`src/rtl/ysyx_23060240_pkg.sv`:
```
// Shared definitions for the CSR access sequencer: SYSTEM funct3 codes, implemented
// CSR addresses and the sequencer state encoding.
package ysyx_23060240_pkg;

  localparam logic [2:0] F3Priv = 3'b000;
  localparam logic [2:0] F3Rw   = 3'b001;
  localparam logic [2:0] F3Rs   = 3'b010;
  localparam logic [2:0] F3Rc   = 3'b011;
  localparam logic [2:0] F3Rwi  = 3'b101;
  localparam logic [2:0] F3Rsi  = 3'b110;
  localparam logic [2:0] F3Rci  = 3'b111;

  localparam logic [11:0] CsrMstatus = 12'h300;
  localparam logic [11:0] CsrMtvec   = 12'h305;
  localparam logic [11:0] CsrMepc    = 12'h341;
  localparam logic [11:0] CsrMcause  = 12'h342;

  typedef enum logic [2:0] {
    StIdle,
    StRead,
    StWrite,
    StTrap,
    StResp
  } state_e;

  function automatic logic csr_is_legal(input logic [11:0] addr);
    return (addr == CsrMstatus) || (addr == CsrMtvec) || (addr == CsrMepc) ||
           (addr == CsrMcause);
  endfunction

endpackage

```
`src/rtl/ysyx_23060240_csr_alu.sv`:
```
// Combinational read-modify-write datapath: new CSR value for RW/RS/RC (and immediate
// forms) plus the write-suppress decision.
module ysyx_23060240_csr_alu
  import ysyx_23060240_pkg::*;
#(
  parameter int unsigned XLEN = 32
) (
  input  logic [2:0]      funct3_i,
  input  logic [4:0]      rs1_idx_i,
  input  logic [XLEN-1:0] rs1_data_i,
  input  logic [XLEN-1:0] old_val_i,
  input  logic            illegal_i,
  output logic [XLEN-1:0] new_val_o,
  output logic            suppress_o
);

  logic [XLEN-1:0] src;

  always_comb begin
    // Immediate forms reuse the rs1 field as a zero-extended 5-bit operand.
    src        = funct3_i[2] ? XLEN'(rs1_idx_i) : rs1_data_i;
    new_val_o  = '0;
    suppress_o = illegal_i;
    unique case (funct3_i)
      F3Rw, F3Rwi: new_val_o = src;
      F3Rs, F3Rsi: begin
        new_val_o = old_val_i | src;
        if (rs1_idx_i == 5'd0) suppress_o = 1'b1;
      end
      F3Rc, F3Rci: begin
        new_val_o = old_val_i & ~src;
        if (rs1_idx_i == 5'd0) suppress_o = 1'b1;
      end
      default: suppress_o = 1'b1;
    endcase
  end

endmodule

```
`src/rtl/ysyx_23060240_csr_ctrl.sv`:
```
// CSR access sequencer: one SYSTEM instruction at a time, read-modify-write for Zicsr
// ops and ecall/mret trap strobes with a PC redirect back to the core.
module ysyx_23060240_csr_ctrl
  import ysyx_23060240_pkg::*;
#(
  parameter int unsigned CSR_ADDR_W = 12,
  parameter int unsigned XLEN       = 32
) (
  input  logic                  clk,
  input  logic                  rst_n,
  input  logic                  in_valid,
  output logic                  in_ready,
  input  logic [2:0]            in_funct3,
  input  logic                  in_is_mret,
  input  logic [CSR_ADDR_W-1:0] in_csr_addr,
  input  logic [4:0]            in_rs1_idx,
  input  logic [XLEN-1:0]       in_rs1_data,
  input  logic [4:0]            in_rd_idx,
  input  logic [XLEN-1:0]       in_pc,
  output logic                  r_csr_en,
  output logic [CSR_ADDR_W-1:0] r_csr_addr,
  input  logic [XLEN-1:0]       r_csr_data,
  output logic                  w_csr_en,
  output logic [CSR_ADDR_W-1:0] w_csr_addr,
  output logic [XLEN-1:0]       w_csr_data,
  output logic                  jump_ecall,
  output logic                  jump_mret,
  output logic [XLEN-1:0]       pc,
  output logic                  out_valid,
  input  logic                  out_ready,
  output logic [4:0]            out_rd_idx,
  output logic                  out_rd_wen,
  output logic [XLEN-1:0]       out_rd_data,
  output logic                  out_redirect,
  output logic [XLEN-1:0]       out_target,
  output logic                  out_illegal
);

  state_e                state_q, state_d;
  logic [2:0]            funct3_q, funct3_d;
  logic                  is_mret_q, is_mret_d;
  logic [CSR_ADDR_W-1:0] addr_q, addr_d;
  logic [4:0]            rs1_idx_q, rs1_idx_d;
  logic [XLEN-1:0]       rs1_data_q, rs1_data_d;
  logic [4:0]            rd_idx_q, rd_idx_d;
  logic [XLEN-1:0]       pc_q, pc_d;
  logic [XLEN-1:0]       old_q, old_d;
  logic                  rd_wen_q, rd_wen_d;
  logic [XLEN-1:0]       rd_data_q, rd_data_d;
  logic                  redirect_q, redirect_d;
  logic [XLEN-1:0]       target_q, target_d;
  logic                  illegal_q, illegal_d;

  logic                  illegal;
  logic [XLEN-1:0]       new_val;
  logic                  suppress;

  assign illegal = ~csr_is_legal(12'(addr_q));

  ysyx_23060240_csr_alu #(
    .XLEN(XLEN)
  ) u_alu (
    .funct3_i  (funct3_q),
    .rs1_idx_i (rs1_idx_q),
    .rs1_data_i(rs1_data_q),
    .old_val_i (old_q),
    .illegal_i (illegal),
    .new_val_o (new_val),
    .suppress_o(suppress)
  );

  always_comb begin
    state_d    = state_q;
    funct3_d   = funct3_q;
    is_mret_d  = is_mret_q;
    addr_d     = addr_q;
    rs1_idx_d  = rs1_idx_q;
    rs1_data_d = rs1_data_q;
    rd_idx_d   = rd_idx_q;
    pc_d       = pc_q;
    old_d      = old_q;
    rd_wen_d   = rd_wen_q;
    rd_data_d  = rd_data_q;
    redirect_d = redirect_q;
    target_d   = target_q;
    illegal_d  = illegal_q;
    unique case (state_q)
      StIdle: begin
        if (in_valid) begin
          funct3_d   = in_funct3;
          is_mret_d  = in_is_mret;
          addr_d     = in_csr_addr;
          rs1_idx_d  = in_rs1_idx;
          rs1_data_d = in_rs1_data;
          rd_idx_d   = in_rd_idx;
          pc_d       = in_pc;
          state_d    = (in_funct3 == F3Priv) ? StTrap : StRead;
        end
      end
      StRead: begin
        old_d   = r_csr_data;
        state_d = StWrite;
      end
      StWrite: begin
        rd_wen_d   = (rd_idx_q != 5'd0);
        rd_data_d  = illegal ? '0 : old_q;
        redirect_d = 1'b0;
        target_d   = '0;
        illegal_d  = illegal;
        state_d    = StResp;
      end
      StTrap: begin
        // r_csr_addr already selects mtvec/mepc, so the target is captured here.
        target_d   = r_csr_data;
        rd_wen_d   = 1'b0;
        rd_data_d  = '0;
        redirect_d = 1'b1;
        illegal_d  = 1'b0;
        state_d    = StResp;
      end
      StResp: begin
        if (out_ready) begin
          rd_wen_d   = 1'b0;
          rd_data_d  = '0;
          redirect_d = 1'b0;
          target_d   = '0;
          illegal_d  = 1'b0;
          state_d    = StIdle;
        end
      end
      default: state_d = StIdle;
    endcase
  end

  always_ff @(posedge clk or negedge rst_n) begin
    if (!rst_n) begin
      state_q    <= StIdle;
      funct3_q   <= '0;
      is_mret_q  <= 1'b0;
      addr_q     <= '0;
      rs1_idx_q  <= '0;
      rs1_data_q <= '0;
      rd_idx_q   <= '0;
      pc_q       <= '0;
      old_q      <= '0;
      rd_wen_q   <= 1'b0;
      rd_data_q  <= '0;
      redirect_q <= 1'b0;
      target_q   <= '0;
      illegal_q  <= 1'b0;
    end else begin
      state_q    <= state_d;
      funct3_q   <= funct3_d;
      is_mret_q  <= is_mret_d;
      addr_q     <= addr_d;
      rs1_idx_q  <= rs1_idx_d;
      rs1_data_q <= rs1_data_d;
      rd_idx_q   <= rd_idx_d;
      pc_q       <= pc_d;
      old_q      <= old_d;
      rd_wen_q   <= rd_wen_d;
      rd_data_q  <= rd_data_d;
      redirect_q <= redirect_d;
      target_q   <= target_d;
      illegal_q  <= illegal_d;
    end
  end

  always_comb begin
    in_ready   = (state_q == StIdle);
    r_csr_en   = (state_q == StRead);
    r_csr_addr = '0;
    if (state_q == StRead) begin
      r_csr_addr = addr_q;
    end else if (state_q == StTrap) begin
      r_csr_addr = is_mret_q ? CSR_ADDR_W'(CsrMepc) : CSR_ADDR_W'(CsrMtvec);
    end
    w_csr_en   = (state_q == StWrite) && !suppress;
    w_csr_addr = w_csr_en ? addr_q : '0;
    w_csr_data = w_csr_en ? new_val : '0;
    jump_ecall = (state_q == StTrap) && !is_mret_q;
    jump_mret  = (state_q == StTrap) && is_mret_q;
  end

  assign pc           = pc_q;
  assign out_valid    = (state_q == StResp);
  assign out_rd_idx   = rd_idx_q;
  assign out_rd_wen   = rd_wen_q;
  assign out_rd_data  = rd_data_q;
  assign out_redirect = redirect_q;
  assign out_target   = target_q;
  assign out_illegal  = illegal_q;

endmodule

```
`config.mk`:
```
export PLATFORM = asap7
export DESIGN_NAME = ysyx_23060240_csr_ctrl
export DESIGN_NICKNAME = d
export VERILOG_FILES = /design/src/rtl/ysyx_23060240_pkg.sv /design/src/rtl/ysyx_23060240_csr_alu.sv /design/src/rtl/ysyx_23060240_csr_ctrl.sv
export SDC_FILE = /design/constraint.sdc
export NUM_CORES = 1
export LEC_CHECK = 0
export ABC_AREA = 1
export BUFFER_PORTS_ARGS = -buffer_cell BUFx2_ASAP7_75t_R
export CAP_MARGIN = 20
export CORE_MARGIN = 2.5
export CORE_UTILIZATION = 35
export CORNER = TC
export CTS_BUF_LIST = BUFx16f_ASAP7_75t_R
export CTS_CLUSTER_SIZE = 30
export DETAILED_ROUTE_END_ITERATION = 8
export MAX_ROUTING_LAYER = M5
export SETUP_SLACK_MARGIN = 10.0
export SLEW_MARGIN = 15
export SYNTH_ARGS = -nofsm -noshare
export SYNTH_HDL_FRONTEND = slang
export SYNTH_SLANG_ARGS = --single-unit
export TNS_END_PERCENT = 5
```
`constraint.sdc`:
```
# times in ps, capacitances in fF
create_clock -name clk -period 940 [get_ports clk]
set_clock_uncertainty 20 [all_clocks]
set_input_delay 188 -clock clk [delete_from_list [all_inputs] [get_ports clk]]
set_output_delay 188 -clock clk [all_outputs]
set_load 3 [all_outputs]
```
---- Word-level counts from Yosys, hierarchy flattened ----
Index checks and enable logic that the tools add are counted.
cells by class
  bitwise gates (word level) .............. 4
  equal/unequal tests ..................... 16
  muxes and demuxes ....................... 21
  reductions and logical operators ........ 21
operator list
  operator              number
  $pmux 32 s3           3
  $mux 32               4
  $eq 12x10->1 const B  4
  $and 32x32->32        1
  $not 32->32           1
  $or 32x32->32         1
  $mux 12               2
  $eq 3x2->1 const B    4
  $eq 3x3->1 const B    4
  $pmux 3 s4            1
  $mux 10               1
  $pmux 1 s3            3
  $reduce_or 2->1       4
  $mux 7                1
  $eq 3x1->1 const B    2
  $logic_not 3->1       2
  $mux 3                2
  $reduce_and 2->1      3
  $logic_not 5->1       1
  $reduce_bool 5->1     1
  $reduce_or 4->1       1
  $logic_and 1x1->1     3
  $logic_or 1x1->1      3
  $reduce_bool 3->1     1
  7 further kinds       9
word-level totals
  word-level logic and storage cells ...... 76
  output and inout port bits .............. 166
  bits of input ports ..................... 126
  bits in registers ....................... 192

---- Logic depth before layout (Yosys ltp) ----
Gate-level depths: netlist of run 1.
  depth after elaboration ................. 10
  gate-level depth with buffers ........... 9

---- Hierarchy ----
Synthesis of run 1 repeated with hierarchy kept, for this count alone.
unflattened totals
  cells, all modules ...................... 1142
  area total of the unflattened synthesis .. 153.425 um2
by module, submodules not included
  module                  times used  cells each  sequential area each (um2)  area each (um2)
  ysyx_23060240_csr_ctrl  1           973         72.783                      136.892
  ysyx_23060240_csr_alu   1           169         0.000                       16.534

---- Least setup slack after synthesis of run 1 ----
No wires, ideal clock.
  path type ............................... register to output
  start ................................... register funct3_q[1]
  end ..................................... output port w_csr_addr[8]
  slack ................................... 431.8 ps
  arrival ................................. 300.2 ps
  cell stages (with the launch flop) ...... 8
  cells stage by stage .................... DFFASRHQNx1 INVx1 BUFx2 AOI21x1 BUFx3 BUFx2 NOR2x1 BUFx2
on the way
  word-level cells in the longest chain between the ends .. 6
  elaborated cells between the ends (all ways) .. 12
ends and longest elaborated chain
  what                                                                 RTL line                       RTL
  from (decl)                                                          ysyx_23060240_csr_ctrl.sv:40   logic [2:0] funct3_q, funct3_d;
  from (signal assigned)                                               ysyx_23060240_csr_ctrl.sv:153  funct3_q <= funct3_d;
  $eq 3x2->1 (tied with other cells)                                   ysyx_23060240_csr_alu.sv:24    unique case (funct3_i)
  $reduce_or 4->1 (no line) / $reduce_or 2->1 (equally long branches)  --
  $pmux 1 s2 (*)                                                       ysyx_23060240_csr_alu.sv:24
  $logic_not 1->1 (*)                                                  ysyx_23060240_csr_ctrl.sv:178  w_csr_en = (state_q == StWrite) && !suppress;
  $logic_and 1x1->1 (*)                                                ysyx_23060240_csr_ctrl.sv:178
  net w_csr_en                                                         ysyx_23060240_csr_ctrl.sv:23   output logic w_csr_en,
  $mux 12 (*)                                                          ysyx_23060240_csr_ctrl.sv:179  w_csr_addr = w_csr_en ? addr_q : '0;
  to (decl)                                                            ysyx_23060240_csr_ctrl.sv:24   output logic [CSR_ADDR_W-1:0] w_csr_addr,
The timed path passes the listed nets; every way through them passes the cells marked *.

---- Final worst setup path of run 1 ----
  start ................................... register funct3_q[1]
  end ..................................... output port w_csr_data[31]
on the way
  word-level cells in the longest chain between the ends .. 6
  elaborated cells between the ends (all ways) .. 15
ends and longest elaborated chain
  what                                                                 RTL line                       RTL
  $eq 3x2->1 (tied with other cells)                                   ysyx_23060240_csr_alu.sv:24
  $reduce_or 4->1 (no line) / $reduce_or 2->1 (equally long branches)  --
  $pmux 1 s2                                                           ysyx_23060240_csr_alu.sv:24
  $logic_not 1->1                                                      ysyx_23060240_csr_ctrl.sv:178
  $logic_and 1x1->1                                                    ysyx_23060240_csr_ctrl.sv:178
  $mux 32 (*)                                                          ysyx_23060240_csr_ctrl.sv:180  w_csr_data = w_csr_en ? new_val : '0;
  to (decl)                                                            ysyx_23060240_csr_ctrl.sv:25   output logic [XLEN-1:0] w_csr_data,
Mark *: on every way between the ends. The rest lies on a longest branch, timed or not.

==> results of run 1 <==
==> cells in the mapped netlist <==
library cell  number  area share
NAND2x1           16      0.0095
OR2x2              6      0.0036
NOR3x1            38       0.041
INVx3              2     0.00099
AND4x1             1     0.00069
NAND3x1            1      0.0011
NOR2x1           128       0.076
OA21x2             2      0.0014
AOI211x1           1      0.0012
AND3x1            98       0.058
BUFx3             12      0.0071
AO21x1           136       0.081
TIEHIx1            1     0.00030
OR3x1              3      0.0018
AOI22x1           26       0.026
BUFx6f             5      0.0050
XOR2x2             1      0.0011
DFFASRHQNx1      192        0.50
BUFx4              2      0.0014
AOI21x1            3      0.0024
BUFx2             71       0.035
NAND3x2            1      0.0020
INVx1            126       0.037
OAI21x1           74       0.059
AND2x4             2      0.0020
TIELOx1            1     0.00030
OR4x1             32       0.022
AO21x2            29       0.020
AND2x2            11      0.0065
==> how the worst max path moves through the flow <==
stage	end	slack [ps]	cells past startpoint
2_1_floorplan	w_csr_addr[8]	432	7
3_3_place_gp	w_csr_en	341	6
3_5_place_dp	w_csr_addr[9]	332	6
4_1_cts	r_csr_addr[6]	257	6
5_1_grt	w_csr_data[3]	242	6
6_report	w_csr_data[31]	267	6
==> state kept, by name (all words and copies together) (netlist names) <==
register	flops
is_mret_q	1
out_target	32
old_q	32
out_rd_wen	1
addr_q	12
pc	32
out_illegal	1
out_rd_data	32
rs1_idx_q	5
rs1_data_q	32
funct3_q	3
out_rd_idx	5
out_redirect	1
state_q	3
==> cell usage in the layout, fill, tap and decap left out, types with 2 or more instances in the layout <==
cell / instances
NAND2x1: 16
AND3x1: 98
TIELOx1: 6
BUFx3: 10
INVx4: 2
AOI22x1: 26
INVx3: 7
OAI21x1: 74
NOR3x1: 38
AO21x2: 29
OR4x1: 32
INVx1: 123
BUFx16f: 17
TIEHIx1: 192
DFFASRHQNx1: 192
AOI21x1: 3
OR3x1: 3
OA21x2: 2
BUFx2: 284
INVx2: 8
OR2x2: 6
AND2x4: 2
NOR2x1: 128
AO21x1: 136
AND2x2: 11
==> report_power, final <==
part	switching, µW	leakage, µW	total, µW	internal, µW
registers	71.1	0.0309	429	358
logic	426	0.0832	670	244
clock network	100	0.00967	229	128
==> kinds of logic (layout without fill, tap and decap cells) <==
family,count (synthesis),count (layout),share of synthesized area
AND/OR/NAND/NOR,337,337,0.2254
AO/OA/AOI/OAI,271,271,0.1906
buffers and inverters,218,455,0.08719
flip-flops,192,192,0.4952
other,2,198,0.0005952
XOR/XNOR,1,1,0.001091
==> worst max-delay path: stages (launching register included) <==
cell         delay, ps
DFFASRHQNx1         86
INVx2               50
NOR2x1              22
AOI21x1             74
BUFx3               77
NOR3x1              35
BUFx2               32
==> per-layer routing <==
layer / wire (µm) / part of all wire / GRT usage / vias up
M6: 0 / 0 / - / 0
M7: 0 / 0 / - / -
M2: 1562 / 0.36 / 0.1649 / 6075
M4: 646 / 0.15 / 0.05607 / 155
M3: 1937 / 0.44 / 0.1476 / 663
M5: 233 / 0.053 / 0.02802 / 0
M1: - / - / - / 4002
==> through the flow <==
step                power [µW]  setup WS, ps  hold WS, ps
floorplan                986.1         431.8        34.78
global placement          1106         341.2        36.98
detailed placement        1109         332.2        38.20
CTS                       1339         257.3        37.93
global route              1384         242.0        39.04
finish                    1328         267.2        37.87
==> final cells by class <==
| class | count | area (µm²) |
|---|---|---|
| tie cells | 198 | 8.661 |
| inverters | 128 | 5.715 |
| clock buffers | 17 | 5.453 |
| multi-input cells | 609 | 61.29 |
| clock inverters | 13 | 0.9331 |
| repair buffers | 297 | 22.34 |
| well taps | 150 | 4.374 |
| fillers | 2180 | 231.8 |
| flip-flops and latches | 192 | 72.78 |
==> run summary, run 1 <==
Max Cap Violations = 0
Slew headroom = 0.2787
CP startpoint = funct3_q[1]
Syn. warnings = 1
R2r setup slk = 372 ps
Peak supply drop = 0.002161 V
Hold WC Path Type = flop to flop
Number of remaining DRC errors = 0
Startpoint class of the critical path = flop
Vias per std cell = 6.792
Final min period = 672.8 ps
Number of distinct library cells after synthesis = 29
First-pass DRT Iterations = 4
Largest net degree at the start of global routing = 117
Critical Path End Type = primary output
DR iter-0 viols = 242
Diode count = 0
Reg2reg end = pc[25]
Hpwl dp = 3195 µm
Status = finished clean
Root Buffer = BUFx16f
Die height = 25.49 µm
# nets final = 1,569
Arrival @ worst endpoint = 465 ps
Clock sinks = 192
Total track usage = 0.1044
Final Non-Filler Cells = 1,604
Period utilization = 0.7157
Worst EP required = 732 ps
CORE AREA = 413.3 µm²
I/O pin count = 292
Fin. Hold Viols = 0
Hold Buf Count CTS = 0
Starting density of the core = 0.3556
Final ANT Viol Nets = 0
Hold path endpoint = out_rd_wen
Sequential area share after synthesis = 0.4952
Placed Area = 174.7 µm²
CTS Buf Count = 17
Type of the worst setup path = flop to primary output
Final Max Slew Viols = 0
Via Count = 10,895
Depth of the worst register-to-register path = 6
CTS resizes = 0
Vias in the first global route = 10,082
Pleak = 0.1238 µW
TritonCTS clock tree = built
First-pass GRT wire length = 6354 µm
Worst-path maximum fanout = 26
Maximum clock rate = 1486 MHz
Count of final setup violators = 0
Gate Count Post-Synth = 1,021
WL/cell = 2.730 µm
Detailed Route WL = 4379 µm
GPL Wtd Cong = 0.5864
Cells after DPL = 1,573
Worst r2r src = state_q[1]
Post-Syn Area = 147.0 µm²
Die area = 649.8 µm²
Worst-Skew Late Latency = 64 ps
I/O Buffers = 285
Area grow syn2layout = 23.52%
Syn avg cell area = 0.1440 µm²
Clock transition at path regs = 14 ps
Die X = 25.49 µm
RSZ-0062 raised after global routing = no
Slew @ Worst Pin = 230.8 ps
Max clock buf depth = 2
Final Cell Area = 181.6 µm²
Fin Setup TNS = 0 ps
Post-CTS setup buffers = 0
Hold path depth = 1
Share of layout cells above drive strength 1 = 0.2641
# rows = 75
Util after Layout = 0.4392
Hold Crit Start = out_rd_wen
H-tree Lvls = 4
Synthesized flop and latch total = 192
Grt total ovfl = 0
Pwr Density = 7314 nW/µm²
Note: power is estimated with default switching activity, not from simulation.
==> run 2, diff against run 1 <==
==> constraint.sdc (replaced) <==
# times in ps, capacitances in fF
create_clock -name clk -period 605 [get_ports clk]
set_clock_uncertainty 20 [all_clocks]
set_input_delay 121 -clock clk [delete_from_list [all_inputs] [get_ports clk]]
set_output_delay 121 -clock clk [all_outputs]
set_load 3 [all_outputs]
==> run 2 against run 1 <==
  * Worst hold slack lost 1.9 ps
  * Via count grew 1.1%
  * Total power grew 57%
  * Critical endpoint is now w_csr_en
  * Critical path depth grew 2
==> run summary, run 2 (same netlist as run 1, synthesis figures left out) <==
Slew headroom = 0.2750 (was 0.2787)
Final Cell Area = 182.4 µm² (was 181.6 µm²)
First-pass DRT Iterations = 4 (unchanged)
GPL Wtd Cong = 0.5933 (was 0.5864)
Hold WC Path Type = primary input to asynchronous set/reset pin (was flop to flop)
Final ANT Viol Nets = 0 (unchanged)
Detailed Route WL = 4439 µm (was 4379 µm)
Period utilization = 0.8882
Share of layout cells above drive strength 1 = 0.2674 (was 0.2641)
DR iter-0 viols = 251 (was 242)
Type of the worst setup path = flop to primary output (unchanged)
# nets final = 1,576 (was 1,569)
Clock transition at path regs = 14 ps (about the same)
Maximum clock rate = 1861 MHz
Util after Layout = 0.4413 (was 0.4392)
Die height = 25.49 µm (unchanged)
Root Buffer = BUFx16f (unchanged)
TritonCTS clock tree = built (unchanged)
RSZ-0062 raised after global routing = no (unchanged)
Vias per std cell = 6.836 (was 6.792)
Number of remaining DRC errors = 0 (unchanged)
Diode count = 0 (unchanged)
Post-CTS setup buffers = 0 (unchanged)
CTS resizes = 0 (unchanged)
Fin Setup TNS = 0 ps (unchanged)
Worst EP required = 464 ps (was 732 ps)
Final Max Slew Viols = 0 (unchanged)
WL/cell = 2.754 µm (was 2.730 µm)
Worst-path maximum fanout = 19 (was 26)
I/O pin count = 292 (unchanged)
H-tree Lvls = 4 (unchanged)
Vias in the first global route = 10,112 (was 10,082)
Clock sinks = 192 (unchanged)
Peak supply drop = 0.004009 V (was 0.002161 V)
Placed Area = 175.5 µm² (was 174.7 µm²)
Area grow syn2layout = 24.09% (was 23.52%)
First-pass GRT wire length = 6435 µm (was 6354 µm)
Fin. Hold Viols = 0 (unchanged)
Worst-Skew Late Latency = 68 ps (was 64 ps)
Hold Buf Count CTS = 0 (unchanged)
CORE AREA = 413.3 µm² (unchanged)
Via Count = 11,019 (was 10,895)
Die area = 649.8 µm² (unchanged)
Starting density of the core = 0.3556 (unchanged)
CTS Buf Count = 17 (unchanged)
Total track usage = 0.1065 (was 0.1044)
Slew @ Worst Pin = 232.0 ps (was 230.8 ps)
Largest net degree at the start of global routing = 90 (was 117)
# rows = 75 (unchanged)
Critical Path End Type = primary output (unchanged)
Number of fill cells = 2,133 (was 2,180)
Startpoint class of the critical path = flop (unchanged)
Final min period = 537.3 ps
Count of final setup violators = 0 (unchanged)
Grt total ovfl = 0 (unchanged)
I/O Buffers = 285 (unchanged)
Die X = 25.49 µm (unchanged)
Max Cap Violations = 0 (unchanged)
Max clock buf depth = 2 (unchanged)
Status = finished clean (unchanged)
Pleak = 0.1252 µW (was 0.1238 µW)
Most frequent cells in the layout = BUFx2, DFFASRHQNx1, TIEHIx1, AO21x1, NOR2x1 (unchanged)
Pwr Density = 11,400 nW/µm² (was 7314 nW/µm²)
Hpwl dp = 3248 µm (was 3195 µm)
Most common cell after layout, fill and taps aside = BUFx2 (unchanged)
Arrival @ worst endpoint = 396 ps (was 465 ps)
-- run 2: path summary, 6_finish.rpt --
kind | slack, ps | to | depth (start not counted) | startpoint
worst max-delay path | 68 | w_csr_en | 8 | addr_q[0]
worst min-delay path | 36 | out_target[14] | 1 | rst_n
worst max register to register | 152 | out_target[2] | 6 | state_q[2]
worst min register to register | 38 | out_rd_wen | 1 | out_rd_wen
max in group asynchronous | 381 | old_q[31] | 2 | rst_n
min in group clk | 38 | out_rd_wen | 1 | out_rd_wen
-- run 2: final cells by class --
cell class	count	area, µm²	area share
multi-input cells	609	61.29	0.3361
clock inverters	14	0.9914	0.005436
inverters	128	5.715	0.03133
repair buffers	304	23.12	0.1268
clock buffers	17	5.453	0.02990
flip-flops and latches	192	72.78	0.3990
tie cells	198	8.661	0.04748
well taps	150	4.374	0.02398
-- run 2: through the flow --
step           hold WS [ps]  total power [µW]  std cells  worst slack (ps)
3_5_place_dp          38.36              1733       1580             137.5
6_report              35.97              2079       1612             67.66
4_1_cts               38.05              2092       1611             64.19
3_3_place_gp          37.44              1728       1580             140.9
2_1_floorplan         34.78              1532       1217             163.8
5_1_grt               34.57              2164       1612             47.52
-- run 2: power breakdown --
part           leakage [µW]  internal, µW  switching, µW
registers            0.0309           556            111
logic                0.0845           387            667
clock network       0.00972           200            158
total                 0.125          1140            936
-- run 2: worst max-delay path: stages, from the launching register on --
cell	delay [ps]
DFFASRHQNx1	79
INVx1	29
NAND2x1	14
NAND2x1	18
NOR3x1	22
NAND3x2	47
BUFx6f	48
NOR2x1	24
BUFx2	31
-- run 2: layer usage --
layer | routed length, µm | vias to the layer above | GRT usage
M2 | 1629 | 6148 | 0.1741
M4 | 659 | 163 | 0.05969
M7 | 0 | - | -
M6 | 0 | 0 | -
M1 | - | 4017 | -
M3 | 1938 | 691 | 0.1473
M5 | 212 | 0 | 0.02417
==> run 3, diff against run 2 <==
--- a/config.mk
+++ b/config.mk
@@ -15,6 +15,7 @@
 export CTS_CLUSTER_SIZE = 30
 export DETAILED_ROUTE_END_ITERATION = 8
 export MAX_ROUTING_LAYER = M5
+export REMOVE_ABC_BUFFERS = 1
 export SETUP_SLACK_MARGIN = 10.0
 export SLEW_MARGIN = 15
 export SYNTH_ARGS = -nofsm -noshare
==> run 3 against run 2 <==
  * Non-clock buffer count shrank 1
  * Via count shrank 0.44%
  * Critical path type unchanged
  * Fmax shrank 0.19%
  * Core utilization grew 0.14 points
  * Largest cell class unchanged
==> run summary, run 3 (same netlist as run 1, synthesis figures left out) <==
Status = finished clean (unchanged)
Number of remaining DRC errors = 0 (unchanged)
Hpwl dp = 3123 µm (was 3248 µm)
Final ANT Viol Nets = 0 (unchanged)
Detailed Route WL = 4298 µm (was 4439 µm)
Vias in the first global route = 10,094 (was 10,112)
Hold Buf Count CTS = 0 (unchanged)
Slew headroom = 0.1795 (was 0.2750)
Worst-Skew Late Latency = 64 ps (was 68 ps)
Count of final setup violators = 0 (unchanged)
Largest net degree at the start of global routing = 102 (was 90)
Max Cap Violations = 0 (unchanged)
Share of layout cells above drive strength 1 = 0.2676 (was 0.2674)
Tot Pwr = 2081 µW (was 2079 µW)
Max clock buf depth = 2 (unchanged)
Most frequent cells in the layout = BUFx2, DFFASRHQNx1, TIEHIx1, AO21x1, NOR2x1 (unchanged)
Total track usage = 0.1027 (was 0.1065)
Clock sinks = 192 (unchanged)
Vias per std cell = 6.810 (was 6.836)
First-pass GRT wire length = 6307 µm (was 6435 µm)
Peak supply drop = 0.003035 V (was 0.004009 V)
Cell mode on critical path = NOR2x1 (was NAND2x1)
Pleak = 0.1254 µW (was 0.1252 µW)
Root Buffer = BUFx16f (unchanged)
DR iter-0 viols = 190 (was 251)
Internal power = 1149 µW (was 1143 µW)
I/O Buffers = 285 (unchanged)
Final Cell Area = 183.0 µm² (was 182.4 µm²)
Period utilization = 0.8898 (was 0.8882)
Grt total ovfl = 0 (unchanged)
Seq pwr share = 0.319 (was 0.321)
Area grow syn2layout = 24.48% (was 24.09%)
Clock power share = 0.174 (was 0.172)
H-tree Lvls = 4 (unchanged)
# nets final = 1,575 (was 1,576)
Slew @ Worst Pin = 262.6 ps (was 232.0 ps)
Fin. Hold Viols = 0 (unchanged)
Crit path max-delay cell type = INVx2 (was DFFASRHQNx1)
Sw Ratio = 0.4477 (was 0.4502)
Most common cell after layout, fill and taps aside = BUFx2 (unchanged)
WL/cell = 2.668 µm (was 2.754 µm)
Worst-path maximum fanout = 33 (was 19)
Maximum clock rate = 1858 MHz (was 1861 MHz)
Hold WC Path Type = flop to flop (was primary input to asynchronous set/reset pin)
CP cell instances = INVx2 > NOR2x1 > NOR2x1 > AOI22x1 > NOR3x1 > BUFx2 (was INVx1 > NAND2x1 > NAND2x1 > NOR3x1 > NAND3x2 > BUFx6f > NOR2x1 > BUFx2)
Pwr Density = 11,370 nW/µm² (was 11,400 nW/µm²)
GPL Wtd Cong = 0.5922 (was 0.5933)
Placed Area = 175.5 µm² (about the same)
Final Max Slew Viols = 0 (unchanged)
Worst slack at placement = 136.0 ps (was 137.5 ps)
Type of the worst setup path = flop to primary output (unchanged)
NetSw = 931.6 µW (was 936.0 µW)
CORE AREA = 413.3 µm² (unchanged)
CTS resizes = 0 (unchanged)
Post-CTS setup buffers = 0 (unchanged)
Die area = 649.8 µm² (unchanged)
Die X = 25.49 µm (unchanged)
I/O pin count = 292 (unchanged)
Via Count = 10,971 (was 11,019)
Die height = 25.49 µm (unchanged)
Combinational fraction of design power = 0.507 (about the same)
Setup slack after layout = 66.65 ps (was 67.66 ps)
Number of fill cells = 2,139 (was 2,133)
Final min period = 538.4 ps (was 537.3 ps)
Worst EP required = 464 ps (about the same)
# rows = 75 (unchanged)
First-pass DRT Iterations = 4 (unchanged)
RSZ-0062 raised after global routing = no (unchanged)
Diode count = 0 (unchanged)
Crit-path max cell delay = 87 ps (was 79 ps)
CTS Buf Count = 17 (unchanged)
Critical Path End Type = primary output (unchanged)
Starting density of the core = 0.3556 (unchanged)
Final hold slack = 37.61 ps (was 35.97 ps)
TritonCTS clock tree = built (unchanged)
Arrival @ worst endpoint = 397 ps (was 396 ps)
Startpoint class of the critical path = flop (unchanged)
Clock transition at path regs = 13 ps (was 14 ps)
==> run 3: cell types whose count changed in the layout (fill, tap and decap cells not counted) <==
| cell | previous run | this run |
|---|---|---|
| CKINVDCx5p33 | 0 | 2 |
| INVx6 | 1 | 0 |
| BUFx10 | 0 | 1 |
| INVx5 | 1 | 3 |
| INVx3 | 3 | 5 |
| BUFx3 | 13 | 11 |
| INVx1 | 124 | 123 |
| INVx2 | 10 | 8 |
| INVx4 | 3 | 1 |
==> run 3: worst paths after layout <==
| check | cells past startpoint | slack, ps | endpoint | startpoint |
|---|---|---|---|---|
| setup / recovery | 6 | 67 | w_csr_data[18] | funct3_q[2] |
| hold / removal | 1 | 38 | out_rd_wen | out_rd_wen |
| setup reg to reg | 6 | 150 | out_target[7] | state_q[2] |
| hold reg to reg | 1 | 38 | out_rd_wen | out_rd_wen |
| max in group asynchronous | 3 | 327 | old_q[17] | rst_n |
| min in group asynchronous | 1 | 50 | pc[9] | rst_n |
==> run 3: layer usage <==
layer  vias up  GRT usage  wire, µm
M1        4015          -         -
M2        6082     0.1738      1633
M3         734     0.1414      1842
M4         140    0.05233       642
M5           0    0.02289       180
M6           0          -         0
M7           -          -         0
==> run 3: stage by stage <==
| step | setup TNS (ps) | utilization | std cells |
|---|---|---|---|
| 5_1_grt | 0 | 0.4426 | 1611 |
| 4_1_cts | 0 | 0.4416 | 1610 |
| 6_report | 0 | 0.4426 | 1611 |
| 3_3_place_gp | 0 | 0.4247 | 1579 |
| 3_5_place_dp | 0 | 0.4247 | 1579 |
| 2_1_floorplan | -12909 | - | 1127 |
==> run 3: worst max-delay path: cells and delay by family (launching register included) <==
family	cells	cell delay (ps)
flops	1	78
simple gates	3	90
compound gates	1	14
buf+inv	2	120
==> run 3: final cells by class <==
cell class                      count  area [µm²]  area share
Sequential cell                   192       72.78      0.3978
Multi-Input combinational cell    609       61.29      0.3350
Timing Repair Buffer              303       23.15      0.1265
Tie cell                          198       8.661     0.04733
Inverter                          128       5.715     0.03124
Clock buffer                       17       5.453     0.02980
Tap cell                          150       4.374     0.02391
Clock inverter                     14       1.531    0.008367
==> run 3: power groups by stage <==
stage                     Clock [µW]  Combinational [µW]  Sequential, µW
after detailed placement           0                1060             672
final                            361                1060             664
after floorplan                    0                 800             662
after global routing             379                1120             673
after global placement             0                1050             671
after CTS                        367                1060             665
